$ cat src/rtl/pipe_pkg.sv
// Shared pipeline definitions: default widths, ALU opcodes and the EX control payload.
package pipe_pkg;

    localparam int unsigned XLEN_DEF   = 32;
    localparam int unsigned REG_AW_DEF = 5;
    localparam int unsigned CNT_W_DEF  = 16;
    localparam int unsigned ALU_CTL_W  = 3;

    localparam logic [ALU_CTL_W-1:0] ALU_ADD = 3'b000;
    localparam logic [ALU_CTL_W-1:0] ALU_SUB = 3'b010;
    localparam logic [ALU_CTL_W-1:0] ALU_AND = 3'b110;
    localparam logic [ALU_CTL_W-1:0] ALU_OR  = 3'b100;

    typedef struct packed {
        logic                 valid;
        logic                 mem_read;
        logic                 mem_write;
        logic                 reg_write;
        logic [ALU_CTL_W-1:0] alu_ctl;
    } ex_ctl_t;

    // Control word for an injected bubble: nothing valid, nothing written.
    localparam ex_ctl_t BUBBLE_CTL = '{valid: 1'b0, mem_read: 1'b0, mem_write: 1'b0,
                                       reg_write: 1'b0, alu_ctl: ALU_ADD};

endpackage

$ cat src/rtl/fwd_mux.sv
// Operand forwarding select: EX/MEM result beats MEM/WB result beats registered data; x0 never forwarded.
module fwd_mux
    import pipe_pkg::*;
#(
    parameter int unsigned XLEN   = XLEN_DEF,
    parameter int unsigned REG_AW = REG_AW_DEF,
    parameter bit          EN     = 1'b1
) (
    input  logic [REG_AW-1:0] src,
    input  logic [XLEN-1:0]   reg_data,
    input  logic [REG_AW-1:0] mem_rd,
    input  logic              mem_reg_write,
    input  logic [XLEN-1:0]   mem_result,
    input  logic [REG_AW-1:0] wb_rd,
    input  logic              wb_reg_write,
    input  logic [XLEN-1:0]   wb_result,
    output logic [XLEN-1:0]   data_c
);

    logic mem_hit;
    logic wb_hit;

    always_comb begin
        mem_hit = EN && mem_reg_write && (mem_rd != '0) && (mem_rd == src);
        wb_hit  = EN && wb_reg_write && (wb_rd != '0) && (wb_rd == src);
        if (mem_hit) begin
            data_c = mem_result;
        end else if (wb_hit) begin
            data_c = wb_result;
        end else begin
            data_c = reg_data;
        end
    end

endmodule

$ cat src/rtl/id_ex_stage.sv
// ID/EX pipeline register with load-use stall, flush bubbles and ALU operand forwarding.
// Optional feature: define FORWARD_EN for forwarding muxes; otherwise RAW hazards stall until clear.
module id_ex_stage
    import pipe_pkg::*;
#(
    parameter int unsigned XLEN   = XLEN_DEF,
    parameter int unsigned REG_AW = REG_AW_DEF,
    parameter int unsigned CNT_W  = CNT_W_DEF
) (
    input  logic              clk,
    input  logic              rst_n,
    input  logic              id_valid,
    input  logic [REG_AW-1:0] id_rs1,
    input  logic [REG_AW-1:0] id_rs2,
    input  logic [REG_AW-1:0] id_rd,
    input  logic [XLEN-1:0]   id_rs1_data,
    input  logic [XLEN-1:0]   id_rs2_data,
    input  logic [XLEN-1:0]   id_imm,
    input  logic              id_alu_src,
    input  logic [2:0]        id_alu_ctl,
    input  logic              id_mem_read,
    input  logic              id_mem_write,
    input  logic              id_reg_write,
    input  logic              flush,
    input  logic [REG_AW-1:0] mem_rd,
    input  logic              mem_reg_write,
    input  logic [XLEN-1:0]   mem_result,
    input  logic [REG_AW-1:0] wb_rd,
    input  logic              wb_reg_write,
    input  logic [XLEN-1:0]   wb_result,
    output logic              stall_id,
    output logic [XLEN-1:0]   alu_a,
    output logic [XLEN-1:0]   alu_b,
    output logic [2:0]        alu_ctl,
    output logic [XLEN-1:0]   ex_store_data,
    output logic [REG_AW-1:0] ex_rd,
    output logic              ex_mem_read,
    output logic              ex_mem_write,
    output logic              ex_reg_write,
    output logic              ex_valid,
    output logic [CNT_W-1:0]  stall_cnt
);

`ifdef FORWARD_EN
    localparam bit FWD_ON = 1'b1;
`else
    localparam bit FWD_ON = 1'b0;
`endif

    ex_ctl_t           ctl_q, ctl_d;
    logic [REG_AW-1:0] rs1_q, rs2_q, rd_q;
    logic [XLEN-1:0]   rs1_data_q, rs2_data_q, imm_q;
    logic              alu_src_q;
    logic [CNT_W-1:0]  stall_cnt_q;

    logic              rs2_used_c, load_use_c, raw_ex_c, raw_mem_c, hazard_c, bubble_c;
    logic [XLEN-1:0]   rs1_fwd_c, rs2_fwd_c;

    // rs2 only matters for register-register ops and as store data.
    always_comb begin
        rs2_used_c = ~id_alu_src | id_mem_write;
        load_use_c = ctl_q.valid & ctl_q.mem_read & (rd_q != '0)
                   & ((rd_q == id_rs1) | ((rd_q == id_rs2) & rs2_used_c));
        raw_ex_c   = ctl_q.valid & ctl_q.reg_write & (rd_q != '0)
                   & ((rd_q == id_rs1) | ((rd_q == id_rs2) & rs2_used_c));
        raw_mem_c  = mem_reg_write & (mem_rd != '0)
                   & ((mem_rd == id_rs1) | ((mem_rd == id_rs2) & rs2_used_c));
        hazard_c   = id_valid & (FWD_ON ? load_use_c : (load_use_c | raw_ex_c | raw_mem_c));
        bubble_c   = flush | hazard_c;
    end

    assign stall_id = hazard_c & ~flush;

    always_comb begin
        ctl_d = BUBBLE_CTL;
        if (!bubble_c) begin
            ctl_d.valid     = id_valid;
            ctl_d.mem_read  = id_mem_read & id_valid;
            ctl_d.mem_write = id_mem_write & id_valid;
            ctl_d.reg_write = id_reg_write & id_valid;
            ctl_d.alu_ctl   = id_alu_ctl;
        end
    end

    // Pipeline register; data fields are cleared whenever a bubble is loaded.
    always_ff @(posedge clk or negedge rst_n) begin
        if (!rst_n) begin
            ctl_q      <= BUBBLE_CTL;
            rs1_q      <= '0;
            rs2_q      <= '0;
            rd_q       <= '0;
            rs1_data_q <= '0;
            rs2_data_q <= '0;
            imm_q      <= '0;
            alu_src_q  <= 1'b0;
        end else begin
            ctl_q      <= ctl_d;
            rs1_q      <= bubble_c ? '0 : id_rs1;
            rs2_q      <= bubble_c ? '0 : id_rs2;
            rd_q       <= bubble_c ? '0 : id_rd;
            rs1_data_q <= bubble_c ? '0 : id_rs1_data;
            rs2_data_q <= bubble_c ? '0 : id_rs2_data;
            imm_q      <= bubble_c ? '0 : id_imm;
            alu_src_q  <= bubble_c ? 1'b0 : id_alu_src;
        end
    end

    // Saturating count of stalled cycles.
    always_ff @(posedge clk or negedge rst_n) begin
        if (!rst_n) begin
            stall_cnt_q <= '0;
        end else if (stall_id && (stall_cnt_q != {CNT_W{1'b1}})) begin
            stall_cnt_q <= stall_cnt_q + CNT_W'(1);
        end
    end

    fwd_mux #(.XLEN(XLEN), .REG_AW(REG_AW), .EN(FWD_ON)) u_fwd_rs1 (
        .src(rs1_q), .reg_data(rs1_data_q),
        .mem_rd(mem_rd), .mem_reg_write(mem_reg_write), .mem_result(mem_result),
        .wb_rd(wb_rd), .wb_reg_write(wb_reg_write), .wb_result(wb_result),
        .data_c(rs1_fwd_c)
    );

    fwd_mux #(.XLEN(XLEN), .REG_AW(REG_AW), .EN(FWD_ON)) u_fwd_rs2 (
        .src(rs2_q), .reg_data(rs2_data_q),
        .mem_rd(mem_rd), .mem_reg_write(mem_reg_write), .mem_result(mem_result),
        .wb_rd(wb_rd), .wb_reg_write(wb_reg_write), .wb_result(wb_result),
        .data_c(rs2_fwd_c)
    );

    assign alu_a         = rs1_fwd_c;
    assign alu_b         = alu_src_q ? imm_q : rs2_fwd_c;
    assign ex_store_data = rs2_fwd_c;
    assign alu_ctl       = ctl_q.alu_ctl;
    assign ex_rd         = rd_q;
    assign ex_valid      = ctl_q.valid;
    assign ex_mem_read   = ctl_q.mem_read;
    assign ex_mem_write  = ctl_q.mem_write;
    assign ex_reg_write  = ctl_q.reg_write;
    assign stall_cnt     = stall_cnt_q;

endmodule

$ cat config.mk
export PLATFORM = ihp-sg13g2
export DESIGN_NAME = id_ex_stage
export DESIGN_NICKNAME = d
export VERILOG_FILES = /design/src/rtl/pipe_pkg.sv /design/src/rtl/fwd_mux.sv /design/src/rtl/id_ex_stage.sv
export SDC_FILE = /design/constraint.sdc
export NUM_CORES = 1
export LEC_CHECK = 0
export ABC_CLOCK_PERIOD_IN_PS = 1250
export BUFFER_PORTS_ARGS = -buffer_cell sg13g2_buf_2
export CAP_MARGIN = 5
export CELL_PAD_IN_SITES_DETAIL_PLACEMENT = 0
export CELL_PAD_IN_SITES_GLOBAL_PLACEMENT = 1
export CORE_ASPECT_RATIO = 1.75
export CORE_MARGIN = 22
export CORE_UTILIZATION = 31
export DETAILED_ROUTE_END_ITERATION = 16
export GPL_TIMING_DRIVEN = 0
export PLACE_DENSITY_LB_ADDON = 0.1
export SYNTH_ARGS = -nofsm -noshare
export SYNTH_HDL_FRONTEND = slang
export SYNTH_SLANG_ARGS = --single-unit
$ cat constraint.sdc
create_clock -name clk -period 1.25 [get_ports clk]
set_input_delay 0.1875 -clock clk [delete_from_list [all_inputs] [get_ports clk]]
set_output_delay 0.1875 -clock clk [all_outputs]
set_load 0.02 [all_outputs]
# ---- Yosys cells after proc, flatten, opt, wreduce, memory -nomap -nowiden
# Cells that the tools add are included.
dict set report classes {
  addsub 1
  n_eq_ne 5
  muxes 7
  bitwise_logic 23
  n_reduce_logical 3
}
# op n
set op_table {}
lappend op_table {{32-bit 2-to-1 mux} 4}
lappend op_table {{5-bit equality test} 4}
lappend op_table {{16-bit by 1-bit adder with 16-bit output, second input constant} 1}
lappend op_table {{16-bit != test, second input constant} 1}
lappend op_table {{1-bit bitwise AND} 15}
lappend op_table {{5-bit nonzero test} 2}
lappend op_table {{7-bit 2-to-1 mux} 1}
lappend op_table {{1-bit bitwise OR} 6}
lappend op_table {{5-bit 2-to-1 mux} 1}
lappend op_table {{1-bit NOT} 2}
lappend op_table {{1-bit logical AND} 1}
lappend op_table {{1-bit 2-to-1 mux} 1}
dict set report totals {
  ff_bits 125
  input_bits 198
  out_inout_bits 125
  elab_cells 50
}

# ---- Logic depth before layout (Yosys ltp)
# Gate-level depths: netlist (run 1).
dict set report logic_depth {
  depth_word 10
  mapped_depth 10
  depth_no_buf 7
}

# ---- Modules after synthesis
# A second synthesis (run 1) with hierarchy kept.
dict set report hier_totals {
  hier_cells 477
  area_unflattened_um2 10378.3
}
# module n_inst cells_per_inst area_each_um2 seq_area_each_um2
set modules_own_cells {}
lappend modules_own_cells {id_ex_stage 1 413 9913.8 6613.5}
lappend modules_own_cells {fwd_mux 2 32 232.2 0.0}

# ---- Worst setup path after synthesis (run 1)
# OpenSTA, ideal clock, no wires.
dict set report synth_path {
  kind {register -> register}
  startpoint {register stall_cnt_q[0] (netlist: stall_cnt[0])}
  endpoint {register stall_cnt_q[14] (netlist: stall_cnt[14])}
  setup_time_ps 122
  arrival_ps 1311
  required_time_ps 1128
  path_slack_ps -183
  stages_incl_launch_ff 8
  n_path_buf 1
  synth_period_minus_slack_ps 1433
  path_cell_list {dfrbpq_1 and4_1 and3_2 and3_2 and4_1 buf_8 and3_1 mux2_1}
}
dict set report synth_via {
  elab_chain_cells 2
  elab_cells_between_ends 3
  classes_between {add/sub (1); eq/ne (1); reduce/logical (1)}
}
# element line
set synth_lines {}
lappend synth_lines {{start, declared} id_ex_stage.sv:54} ;# logic [CNT_W-1:0] stall_cnt_q;
lappend synth_lines {{start signal, assigned} id_ex_stage.sv:113} ;# stall_cnt_q <= stall_cnt_q + CNT_W'(1);
lappend synth_lines {{parallel branches: the longest is 2 deep, another holds 16-bit by 1-bit adder with 16-bit output} -}
# Several ways; the timed one is not identified.
# A chain may end at the register's enable or synchronous reset.

# ---- Worst setup path after layout (run 1)
dict set report layout_path {
  startpoint {register rd_q[4] (netlist: ex_rd[4])}
  endpoint {output port stall_id}
}
dict set report layout_via {
  elab_chain_cells 8
  elab_cells_between_ends 13
  classes_between {eq/ne (2); bitwise (10); reduce/logical (1)}
}
# element line
set layout_lines {}
lappend layout_lines {{start, declared} id_ex_stage.sv:51} ;# logic [REG_AW-1:0] rs1_q, rs2_q, rd_q;
lappend layout_lines {{start signal, assigned} id_ex_stage.sv:100} ;# rd_q <= bubble_c ? '0 : id_rd;
lappend layout_lines {{5-bit equality test} {id_ex_stage.sv:63, id_ex_stage.sv:65}}
lappend layout_lines {{1-bit bitwise AND} {id_ex_stage.sv:63, id_ex_stage.sv:65}}
lappend layout_lines {{1-bit bitwise OR} {id_ex_stage.sv:63, id_ex_stage.sv:65}}
lappend layout_lines {{1-bit bitwise AND, on equally long branches} {id_ex_stage.sv:63, id_ex_stage.sv:65}}
lappend layout_lines {{1-bit bitwise OR * (2 in a row)} id_ex_stage.sv:68} ;# hazard_c = id_valid & (FWD_ON ? load_use_c : (load_use_c | raw_ex_c | raw_mem_c));
lappend layout_lines {{1-bit bitwise AND *} id_ex_stage.sv:68}
lappend layout_lines {{1-bit bitwise AND *} id_ex_stage.sv:72} ;# assign stall_id = hazard_c & ~flush;
lappend layout_lines {{end, declared} id_ex_stage.sv:31} ;# output logic stall_id,
# Mark *: on every way between the ends. The rest lies on a longest branch, timed or not.

==> results of run 1 <==
## per-layer routing
| layer | GRT usage [%] | up-vias |
|---|---|---|
| Metal1 | - | 2348 |
| Metal2 | 18.9 | 1961 |
| Metal3 | 12.7 | 14 |
| Metal4 | 0.0292 | 0 |
| Metal5 | 0 | - |
## per-stage QoR
stage	hold WS, ns	cells
floorplan	0.274	375
global placement	0.276	627
detailed placement	0.287	664
CTS	0.00298	869
global route	0.00406	880
finish	0.0137	880
## layout make-up
cell class              instances  area [um^2]  share of cell area (%)
flip-flops and latches        125         6140                    36.0
clock buffers                  53         1530                    8.98
plain buffers                  16          639                    3.74
inverters                       2         10.9                  0.0638
multi-input cells             230         2660                    15.6
clock inverters                 3         16.3                  0.0956
repair buffers                451         6070                    35.6
## state kept, by name, summed over array words and instances (netlist names)
| signal | count |
|---|---|
| ex_reg_write | 1 |
| stall_cnt | 16 |
| rs2_data_q | 32 |
| ex_mem_read | 1 |
| ex_mem_write | 1 |
| imm_q | 32 |
| alu_ctl | 3 |
| rs1_data_q | 32 |
| ex_valid | 1 |
| alu_src_q | 1 |
| ex_rd | 5 |
## critical path, cell delays in order (launching register included)
cell and delay [ns]:
dfrbpq_2 0.20, xnor2_1 0.10, nand4_1 0.14, nor3_2 0.09, o21ai_1 0.12, a21oi_2 0.11
buf_8 0.10, buf_16 0.07, buf_16 0.06
## cell families after synthesis
group,Yosys count,share of synthesized area (%)
AO/OA/AOI/OAI,9,1.04
AND/OR/NAND/NOR,155,16.1
multiplexers,37,7.53
buffers and inverters,20,1.91
XOR/XNOR,29,4.72
flip-flops,125,68.7
## layout by cell type, fill, tap and decap left out, types with 2 or more instances in the layout
cell | synthesis | final
and4_1 | 2 | 2
and3_2 | 2 | 2
nand2b_1 | 2 | 2
mux2_1 | 37 | 37
nor3_2 | 0 | 2
nand4_1 | 8 | 8
dfrbpq_1 | 125 | 115
inv_1 | 2 | 5
nand2_1 | 7 | 5
xnor2_1 | 16 | 16
buf_1 | 10 | 58
o21ai_1 | 3 | 3
nand3_1 | 9 | 9
or2_1 | 2 | 2
nand2_2 | 1 | 3
buf_16 | 0 | 56
a21oi_1 | 3 | 2
dfrbpq_2 | 0 | 10
buf_8 | 1 | 56
xor2_1 | 13 | 13
and2_1 | 109 | 109
a21oi_2 | 1 | 2
buf_4 | 0 | 2
nor2_1 | 4 | 3
nor2b_1 | 2 | 2
dlygate4sd3_1 | 0 | 107
buf_2 | 7 | 241
## cells in the mapped netlist (2+ instances only)
| master | instances |
|---|---|
| dfrbpq_1 | 125 |
| and2_1 | 109 |
| mux2_1 | 37 |
| xnor2_1 | 16 |
| xor2_1 | 13 |
| buf_1 | 10 |
| nand3_1 | 9 |
| nand4_1 | 8 |
| buf_2 | 7 |
| nand2_1 | 7 |
| nor2_1 | 4 |
| a21oi_1 | 3 |
| nor3_1 | 3 |
| o21ai_1 | 3 |
| and3_2 | 2 |
| and4_1 | 2 |
| inv_1 | 2 |
| nand2b_1 | 2 |
| nor2b_1 | 2 |
| nor4_1 | 2 |
| or2_1 | 2 |
## final timing paths
kind / end / slack, ns / depth (start not counted)
max: stall_id / -0.30 / 8
min: alu_src_q$_DFF_PN0_ / 0.01 / 2
max reg2reg: stall_cnt[9]$_DFFE_PN0P_ / -0.25 / 11
min reg2reg: stall_cnt[5]$_DFFE_PN0P_ / 0.28 / 1
max in group asynchronous: imm_q[28]$_DFF_PN0_ / 0.38 / 5
min in group asynchronous: imm_q[25]$_DFF_PN0_ / 0.34 / 3
## report_power, final
group	internal [uW]	switching (uW)
registers	5640	50.7
logic	880	533
clock network	3830	1550
## timing repair
action                                  4_1_cts  5_1_grt
cloned                                        0        0
setup buffers                                43       24
endpoints found under the setup margin      152      152
hold endpoints to repair                    107        0
pin swaps                                    73       54
resized for setup                           118       53
hold buffers                                107        0
==> results.md, run 1 <==
- Detail Route Antenna Nets: 0
- Least-Margin Pin Slew: about 0.24 ns
- Vias in the first global route: 4,924
- Yosys cell types: 28
- Final GP Congestion: between 0.5 and 0.6
- Initial cell density of the core: between 30% and 40%
- Final Max Slew Viols: 0
- Achievable Freq: about 650 MHz
- Sequential area share after synthesis: between 60 and 70%
- TritonCTS clock tree: done
- Slew Limit Headroom: roughly 90%
- Chip height: about 270 um
- Worst Setup End Kind: primary output
- Worst skew pair latency: ~0.37 ns
- Clk slew on worst S/H paths: approximately 0.020 ns
- Routed WL: roughly 27 mm
- Finished layout cell area: 17,100 um^2
- # diodes: 0
- DR top layer: Metal4
- # Taps: 0
- Max-fanout violation count: 1
- Peak fanout along the critical path: 3
- Crit Path Category: register to primary output
- Vias per cell: between 4 and 5
- Final WS setup: -0.296 ns
- Worst hold path class: primary input to register
- Post-synth top flop: dfrbpq_1
- Leakage: between 0.9 and 1 uW
- Arrival time worst endpoint: ~1.4 ns
- Post-route DRC: 0
- TNS Setup: -15.89 ns
- GRT Total Usage: under 10%
- Largest net degree at the start of global routing: 17
- Syn avg cell area: about 24 um^2
- Number of buffers created by CTS: just under 50
- Synth area leaders: dfrbpq_1, and2_1, mux2_1
- Maximum vdd drop: about 19,000 uV
- WP data required: 1.06 ns
- Core area: ~28,000 um^2
- MaxCap Viol Count: 0
- Ports: ~320
- Routed wire length per instance: 30.4 um
- Syn_nets: between 500 and 600
- DP Worst Slack: -0.746 ns
- WL Metal3: ~12 mm
- Metal2 WL: ~14 mm
- DRT Pass-1 Iters: 4
- Congestion Overflow GR: 0
- Clock buffer depth: 3
- Row count: 59
- Final core utilization: 60.0%
- Placement Cell Area: ~12,000 um^2
- CP Launch Type: register
- Total chip power: between 10,000 and 15,000 uW
- Area delta synth->final: 91.6%
- Cells after synthesis: 375
- Clock skew: 0.00869 ns
- I/O Buffers: 252
- Hold Crit Start: id_alu_src
- Hold Violations, Final: 0
- Min Tclk post-route: around 1.5 ns
- Post-DP HPWL: about 20 mm
- Htree depth: 5
- Root Buffer: buf_8
- Outcome: complete, but fails checks
- Via count: 4,323
- Largest area contributor in the netlist: dfrbpq_1
- Initial antenna violation count: 0
- Netlist Area Pre-Place: roughly 9000 um^2
- Pwr/cell area: about 730 nW/um^2
- Failing checks: max-fanout violations, negative setup slack
- WL Metal4: ~42 um
- Tcrit/Tclk final: 124%
- Critical Path Start: ex_rd[4]$_DFF_PN0_
- Die area: approximately 46,000 um^2
- Syn. warnings: 1
- Synth top area share: 68.7%
- NumNets Final: roughly 1,100
- Share of cells above drive strength 1: 42.7%
- Setup Viol. Count Final: between 100 and 150
- RSZ-0062 raised after global routing: yes
- Global-route wire length before repair: 38.1 mm
- DR iter-0 viols: between 100 and 150
- Filler Cells Inserted: around 1,400
- CTS Sinks: 125
- Flops & latches, synth: roughly 130
- Die X: 172 um
- FF-to-FF Start: ex_rd[4]$_DFF_PN0_
No activity file was read; power rests on OpenSTA's default activity.
==> run 2, diff against run 1 <==
--- a/config.mk
+++ b/config.mk
@@ -14,7 +14,6 @@
 export CORE_MARGIN = 22
 export CORE_UTILIZATION = 31
 export DETAILED_ROUTE_END_ITERATION = 16
-export GPL_TIMING_DRIVEN = 0
 export PLACE_DENSITY_LB_ADDON = 0.1
 export SYNTH_ARGS = -nofsm -noshare
 export SYNTH_HDL_FRONTEND = slang
==> run 2 against run 1 <==
The flow still finishes with violations (max-fanout violations, negative setup slack). Critical path type unchanged. Routed wire length shrank 4.8%. Via count is 2.8% lower. Sequential cell count is the same. Sequential share of layout area up 3.3 points. Highest routed layer unchanged.
==> results.md, run 2 (synthesized netlist as in run 1, its figures left out) <==
- Vias in the first global route: 4,712 (-4.3%)
- Detail Route Antenna Nets: 0 (unchanged)
- Ports: 323 (unchanged)
- Clock power share: 43.9% (+0.8 points)
- CP bufs+invs: 2 (-1)
- Via count: 4,203 (-2.8%)
- Global-route wire length before repair: 37.0 mm (-2.6%)
- Commonest non-fill, non-tap cell in the layout: buf_2
- Clock buffer depth: 3 (unchanged)
- I/O Buffers: 252 (unchanged)
- DR iter-0 viols: 123 (-0.81%)
- Maximum vdd drop: 8860 uV (-53%)
- Min Tclk post-route: 1.46 ns (-0.0810 ns)
- TNS Setup: -10.79 ns (+5.10 ns)
- Sequential share of power: 46.6% (+1.0 points)
- Slew Limit Headroom: 90.2% (-0.35 points)
- Row count: 59 (unchanged)
- Crit Path Category: register to primary output
- Achievable Freq: 683 MHz (+5.5%)
- RSZ-0062 raised after global routing: yes
- Tcrit/Tclk final: 117% (-6.5 points)
- Worst skew pair latency: 0.36 ns (about the same)
- Post-route DRC: 0 (unchanged)
- Filler Cells Inserted: 1,505 (+8.0%)
- Register area: 6140 um^2 (unchanged)
- Worst hold slack: 0.0543 ns (+0.0406 ns)
- Arrival time worst endpoint: 1.28 ns (-0.08 ns)
- Crit-path cells: xnor2_1 -> nand3_1 -> nor3_2 -> o21ai_1 -> a21oi_2 -> buf_8 -> buf_8
- Combinational power share: 9.5% (-1.8 points)
- GRT Total Usage: 7.49% (-0.27 points)
- Max stage delay on crit path: 0.20 ns (about the same)
- # diodes: 0 (unchanged)
- Post-DP HPWL: 19.1 mm (-2.8%)
- Routed WL: 25.5 mm (-4.8%)
- P_int: 10,100 uW (-2.0%)
- Outcome: complete, but fails checks
- Max-fanout violation count: 1 (unchanged)
- Final Max Slew Viols: 0 (unchanged)
- Vias per cell: 4.88 (-0.75%)
- Pwr/cell area: 780 nW/um^2 (+6.7%)
- Least-Margin Pin Slew: 0.246 ns (+0.00883 ns)
- CP Launch Type: register
- Psw: 2070 uW (-3.2%)
- Chip height: 268 um (unchanged)
- NumNets Final: 1,055 (-1.7%)
- Die X: 172 um (unchanged)
- Final GP Congestion: 0.588 (-1.5%)
- Max stage delay cell, worst path: dfrbpq_2
- Area of the multi-input gates: 2650 um^2 (-0.34%)
- Clk slew on worst S/H paths: 0.02 ns (about the same)
- Family with the most delay on the worst path: simple AND/OR/NAND/NOR gates
- Peak fanout along the critical path: 4 (+1)
- Initial cell density of the core: 31.3% (unchanged)
- Leakage: 0.965 uW (+4.6%)
- Commonest non-fill, non-tap cells in the layout: buf_2, dfrbpq_1, and2_1, dlygate4sd3_1, buf_8
- Area delta synth->final: 75.6%
- Hold Violations, Final: 0 (unchanged)
- Initial antenna violation count: 0 (unchanged)
- Root Buffer: buf_8
- MaxCap Viol Count: 0 (unchanged)
- Final non-filler cell total: 862 (-2.0%)
- # Taps: 0 (unchanged)
- Switching Fraction: 16.9% (-0.17 points)
- Routed wire length per instance: 29.6 um (-2.8%)
- Largest net degree at the start of global routing: 17 (unchanged)
- Top cell by count, worst path: buf_8
- Final WS setup: -0.215 ns (+0.0810 ns)
- Failing checks: max-fanout violations, negative setup slack
- # placed instances: 680 (+2.4%)
- Die area: 46,200 um^2 (unchanged)
- DRT Pass-1 Iters: 3 (-1)
- Htree depth: 5 (unchanged)
- Number of buffers created by CTS: 49 (unchanged)
- Placement Cell Area: 11,900 um^2 (+3.5%)
- Worst hold path class: primary input to register
- Setup Viol. Count Final: 126 (+3.3%)
- Share of cells above drive strength 1: 41.9% (-0.85 points)
- Congestion Overflow GR: 0 (unchanged)
- Worst Setup End Kind: primary output
- Core area: 28,500 um^2 (unchanged)
- Top flop regs: imm_q (32), rs1_data_q (32), rs2_data_q (32)
- WP data required: 1.06 ns (about the same)
- CTS Sinks: 125 (unchanged)
- TritonCTS clock tree: done
- Finished layout cell area: 15,700 um^2 (-8.3%)
- Clock skew: 0.00729 ns (-0.00141 ns)
-- run 2: cell types whose count changed in the layout (fill, tap and decap cells not counted), moves of 3 or more --
cell    previous run  this run
buf_1             58        55
buf_16            56        21
buf_2            241       258
buf_4              2         6
-- run 2: cell type report --
type                    instances  area share [%]
multi-input cells             230            16.9
repair buffers                449            33.9
inverters                       2          0.0696
clock inverters                 3           0.104
flip-flops and latches        125            39.2
clock buffers                  53            9.80
-- run 2: tightest hold or removal path, cell delays in order --
cell	delay [ns]
buf_2	0.07
buf_1	0.06
and2_1	0.06
-- run 2: per-layer routing --
metal	routed length, um	GRT usage, %
Metal2	13600	18.5
Metal3	11800	12.0
Metal4	22	0
Metal5	0	0
-- run 2: worst paths after layout --
| check | from | slack (ns) | depth (start not counted) | end |
|---|---|---|---|---|
| max | ex_rd[4]$_DFF_PN0_ | -0.21 | 7 | stall_id |
| min | id_alu_src | 0.05 | 3 | alu_src_q$_DFF_PN0_ |
| max reg2reg | ex_rd[1]$_DFF_PN0_ | -0.15 | 11 | ex_rd[2]$_DFF_PN0_ |
| min reg2reg | stall_cnt[6]$_DFFE_PN0P_ | 0.31 | 1 | stall_cnt[6]$_DFFE_PN0P_ |
| max in group asynchronous | rst_n | 0.62 | 4 | rs2_data_q[29]$_DFF_PN0_ |
| min in group asynchronous | rst_n | 0.17 | 2 | imm_q[27]$_DFF_PN0_ |
-- run 2: repair_timing --
action | 4_1_cts | 5_1_grt
hold buffers | 106 | 0
pin swaps | 28 | 7
endpoints found under the hold margin | 106 | 0
endpoints found under the setup margin | 154 | 141
gates resized for setup | 23 | 11
setup buffers | 16 | 8
-- run 2: power groups by stage --
| stage | Sequential, uW | Clock [uW] | Combinational [uW] |
|---|---|---|---|
| 4_1_cts | 5690 | 5440 | 1150 |
| 6_report | 5690 | 5360 | 1160 |
| 3_3_place_gp | 5720 | 0 | 885 |
| 2_1_floorplan | 5810 | 0 | 270 |
| 5_1_grt | 5700 | 5650 | 1240 |
| 3_5_place_dp | 5730 | 0 | 894 |
-- run 2: per-stage QoR --
step / total power, uW / util, % / worst slack [ns]
after floorplan: 6080 / - / -0.122
after global routing: 12600 / 55.0 / -0.318
after detailed placement: 6620 / 41.8 / -0.175
final: 12200 / 55.0 / -0.215
after global placement: 6610 / 41.8 / -0.183
after CTS: 12300 / 54.5 / -0.232
==> run 3, diff against run 2 <==
--- a/config.mk
+++ b/config.mk
@@ -12,9 +12,10 @@
 export CELL_PAD_IN_SITES_GLOBAL_PLACEMENT = 1
 export CORE_ASPECT_RATIO = 1.75
 export CORE_MARGIN = 22
-export CORE_UTILIZATION = 31
+export CORE_UTILIZATION = 33
 export DETAILED_ROUTE_END_ITERATION = 16
 export PLACE_DENSITY_LB_ADDON = 0.1
 export SYNTH_ARGS = -nofsm -noshare
 export SYNTH_HDL_FRONTEND = slang
+export SYNTH_HIERARCHICAL = 1
 export SYNTH_SLANG_ARGS = --single-unit
==> run 3 against run 2 <==
The flow still finishes with violations (max-fanout violations, negative setup slack). Synthesized area up 9.9%. Non-clock buffer count up 14. Sequential power about the same. Register-to-register slack worse by 0.04 ns. Combinational power up 19%. Global-route usage up 0.10 points. Sequential cell count unchanged. Clock power about the same. Critical path depth up 1. Cell area up 5.6%. Maximum frequency down 5.0%. Synthesized cell count up 22%. Critical endpoint unchanged.
==> results.md, run 3 <==
- Outcome: complete, but fails checks
- Failing checks: max-fanout violations, negative setup slack
- DRT Pass-1 Iters: 4 (+1)
- Post-route DRC: 0 (unchanged)
- Worst Setup End Kind: primary output
- Clk slew on worst S/H paths: 0.03 ns (about the same)
- Max-fanout violation count: 1 (unchanged)
- Slew Limit Headroom: 90.8% (+0.62 points)
- Reg2reg path depth: 12 (+1)
- I/O Buffers: 252 (unchanged)
- # placed instances: 709 (+4.3%)
- Commonest non-fill, non-tap cells in the layout: buf_2, dfrbpq_1, and2_1, dlygate4sd3_1, buf_8
- Die X: 174 um (+1.2%)
- TritonCTS clock tree: done
- Chip height: 272 um (+1.4%)
- Crit path depth: 8 (+1)
- Setup Viol. Count Final: 126 (unchanged)
- Via count: 4,413 (+5.0%)
- Core area: 29,500 um^2 (+3.6%)
- Filler Cells Inserted: 1,539 (+2.3%)
- Largest net degree at the start of global routing: 17 (unchanged)
- # Taps: 0 (unchanged)
- Max stage delay cell, worst path: dfrbpq_2
- Area of the multi-input gates: 2840 um^2 (+7.0%)
- Finished layout cell area: 16,500 um^2 (+5.6%)
- CTS Sinks: 125 (unchanged)
- CP bufs+invs: 3 (+1)
- Share of cells above drive strength 1: 42.7% (+0.85 points)
- Root Buffer: buf_8
- Syn. warnings: 5 (+4)
- Clock buffer depth: 3 (unchanged)
- FF-to-FF Start: ex_rd[2]$_DFF_PN0_
- Final WS setup: -0.292 ns (-0.0772 ns)
- Number of buffers created by CTS: 49 (unchanged)
- Detail Route Antenna Nets: 0 (unchanged)
- GRT Total Usage: 7.59% (+0.10 points)
- Top cell by count, worst path: buf_2
- Post-DP HPWL: 20.2 mm (+5.8%)
- Maximum vdd drop: 21,900 uV (+150%)
- Critical Path Start: ex_rd[2]$_DFF_PN0_
- Final GP Congestion: 0.605 (+2.8%)
- NumNets Final: 1,084 (+2.7%)
- RSZ-0062 raised after global routing: yes
- WL Metal3: 11.3 mm (-4.2%)
- Routed wire length per instance: 30.1 um (+1.8%)
- Final non-filler cell total: 887 (+2.9%)
- Clock skew: 0.0183 ns (+0.0110 ns)
- Congestion Overflow GR: 0 (unchanged)
- Placement Cell Area: 12,300 um^2 (+3.5%)
- Leakage: 0.994 uW (+3.1%)
- Initial cell density of the core: 33.2% (+1.9 points)
- Family with the most delay on the worst path: simple AND/OR/NAND/NOR gates
- DR top layer: Metal4
- DR iter-0 viols: 128 (+4.1%)
- Min Tclk post-route: 1.54 ns (+0.0772 ns)
- Total chip power: 12,400 uW (+1.7%)
- MaxCap Viol Count: 0 (unchanged)
- Pwr/cell area: 751 nW/um^2 (-3.7%)
- Vias per cell: 4.98 (+2.0%)
- Htree depth: 5 (unchanged)
- CP Capture Point: stall_id
- Netlist Area Pre-Place: 9800 um^2 (+9.9%)
- R2r endpoint: imm_q[30]$_DFF_PN0_
- Vias in the first global route: 4,863 (+3.2%)
- Cells after synthesis: 457 (+22%)
- Crit Path Category: register to primary output
- Register area: 6130 um^2 (-0.15%)
- Top flop regs: imm_q (32), rs1_data_q (32), rs2_data_q (32)
- Final core utilization: 56.0% (+1.1 points)
- Tcrit/Tclk final: 123% (+6.2 points)
- DP Worst Slack: -0.216 ns (-0.0412 ns)
- Final Max Slew Viols: 0 (unchanged)
- Ports: 323 (unchanged)
- Hold Crit Start: id_valid
- Commonest non-fill, non-tap cell in the layout: buf_2
- Die area: 47,400 um^2 (+2.6%)
- CP Launch Type: register
- Reg2reg setup slack: -0.19 ns (-0.04 ns)
- Routed WL: 26.7 mm (+4.8%)
- Metal2 WL: 15.3 mm (+12%)
- Arrival time worst endpoint: 1.35 ns (+0.07 ns)
- Hold Path Stages: 2 (-1)
- Row count: 60 (+1.7%)
- WL Metal4: 89 um (+300%)
- WP data required: 1.06 ns (about the same)
- Initial antenna violation count: 0 (unchanged)
- Achievable Freq: 649 MHz (-5.0%)
- Global-route wire length before repair: 38.9 mm (+4.9%)
- Area delta synth->final: 68.7%
- # diodes: 0 (unchanged)
- Crit-path cells: buf_2 -> xor2_1 -> nor3_2 -> a22oi_1 -> buf_2 -> or3_1 -> nand2_2 -> buf_8
- Syn avg cell area: 21.4 um^2 (-9.8%)
- Worst skew pair latency: 0.37 ns (about the same)
- Peak fanout along the critical path: 3 (-1)
- Max stage delay on crit path: 0.19 ns (about the same)
- Syn_nets: 655 (+14%)
- Worst hold path class: primary input to register
- Least-Margin Pin Slew: 0.231 ns (-0.0155 ns)
- Hold Violations, Final: 0 (unchanged)
==> run 3: changes by cell type in the layout (fill, tap and decap cells not counted), moves of 5 or more <==
cell | before | now
xor2_1 | 13 | 30
xnor2_1 | 16 | 2
buf_8 | 56 | 69
buf_16 | 21 | 32
a21oi_2 | 2 | 10
buf_2 | 258 | 251
buf_1 | 55 | 49
dfrbpq_1 | 115 | 120
dfrbpq_2 | 10 | 5
==> run 3: worst min-delay path by stage <==
stage	end	slack [ns]
after global routing	ex_mem_write$_DFF_PN0_	0.002
after CTS	ex_reg_write$_DFF_PN0_	0.007
after detailed placement	stall_cnt[15]$_DFFE_PN0P_	0.32
after floorplan	alu_ctl[0]$_DFF_PN0_	0.27
final	ex_valid$_DFF_PN0_	0.01
after global placement	stall_cnt[4]$_DFFE_PN0P_	0.31
==> run 3: area by class of cell <==
cell class,count,area share (%)
flip-flops and latches,125,37.1
inverters,4,0.132
multi-input cells,243,17.2
clock buffers,49,9.10
repair buffers,463,36.4
clock inverters,3,0.0988
==> run 3: timing repair <==
action | in CTS | in global routing
setup buffers | 14 | 11
pin swaps | 7 | 108
resized for setup | 25 | 45
hold buffers | 106 | 1
hold endpoints to repair | 106 | 3
setup endpoints to repair | 158 | 156
gates cloned | 0 | 0
==> run 3: layer usage <==
metal	global-route usage (%)	up-vias
Metal1	-	2387
Metal2	19.9	1998
Metal3	11.5	28
Metal4	0	0
Metal5	0	-
==> run 3: report_power, final <==
group          total [uW]  internal (uW)  switching [uW]
Sequential           5710           5650            61.8
Clock                5330           3790            1530
Combinational        1380            821             556
Total               12400          10300            2150
==> run 3: per-stage QoR <==
| step | TNS (ns) | hold slack (ns) |
|---|---|---|
| after floorplan | 0 | 0.274 |
| after global placement | -16.42 | 0.312 |
| after global routing | -31.54 | 0.00168 |
| after CTS | -40.50 | 0.00673 |
| after detailed placement | -18.34 | 0.319 |
| final | -19.06 | 0.0115 |
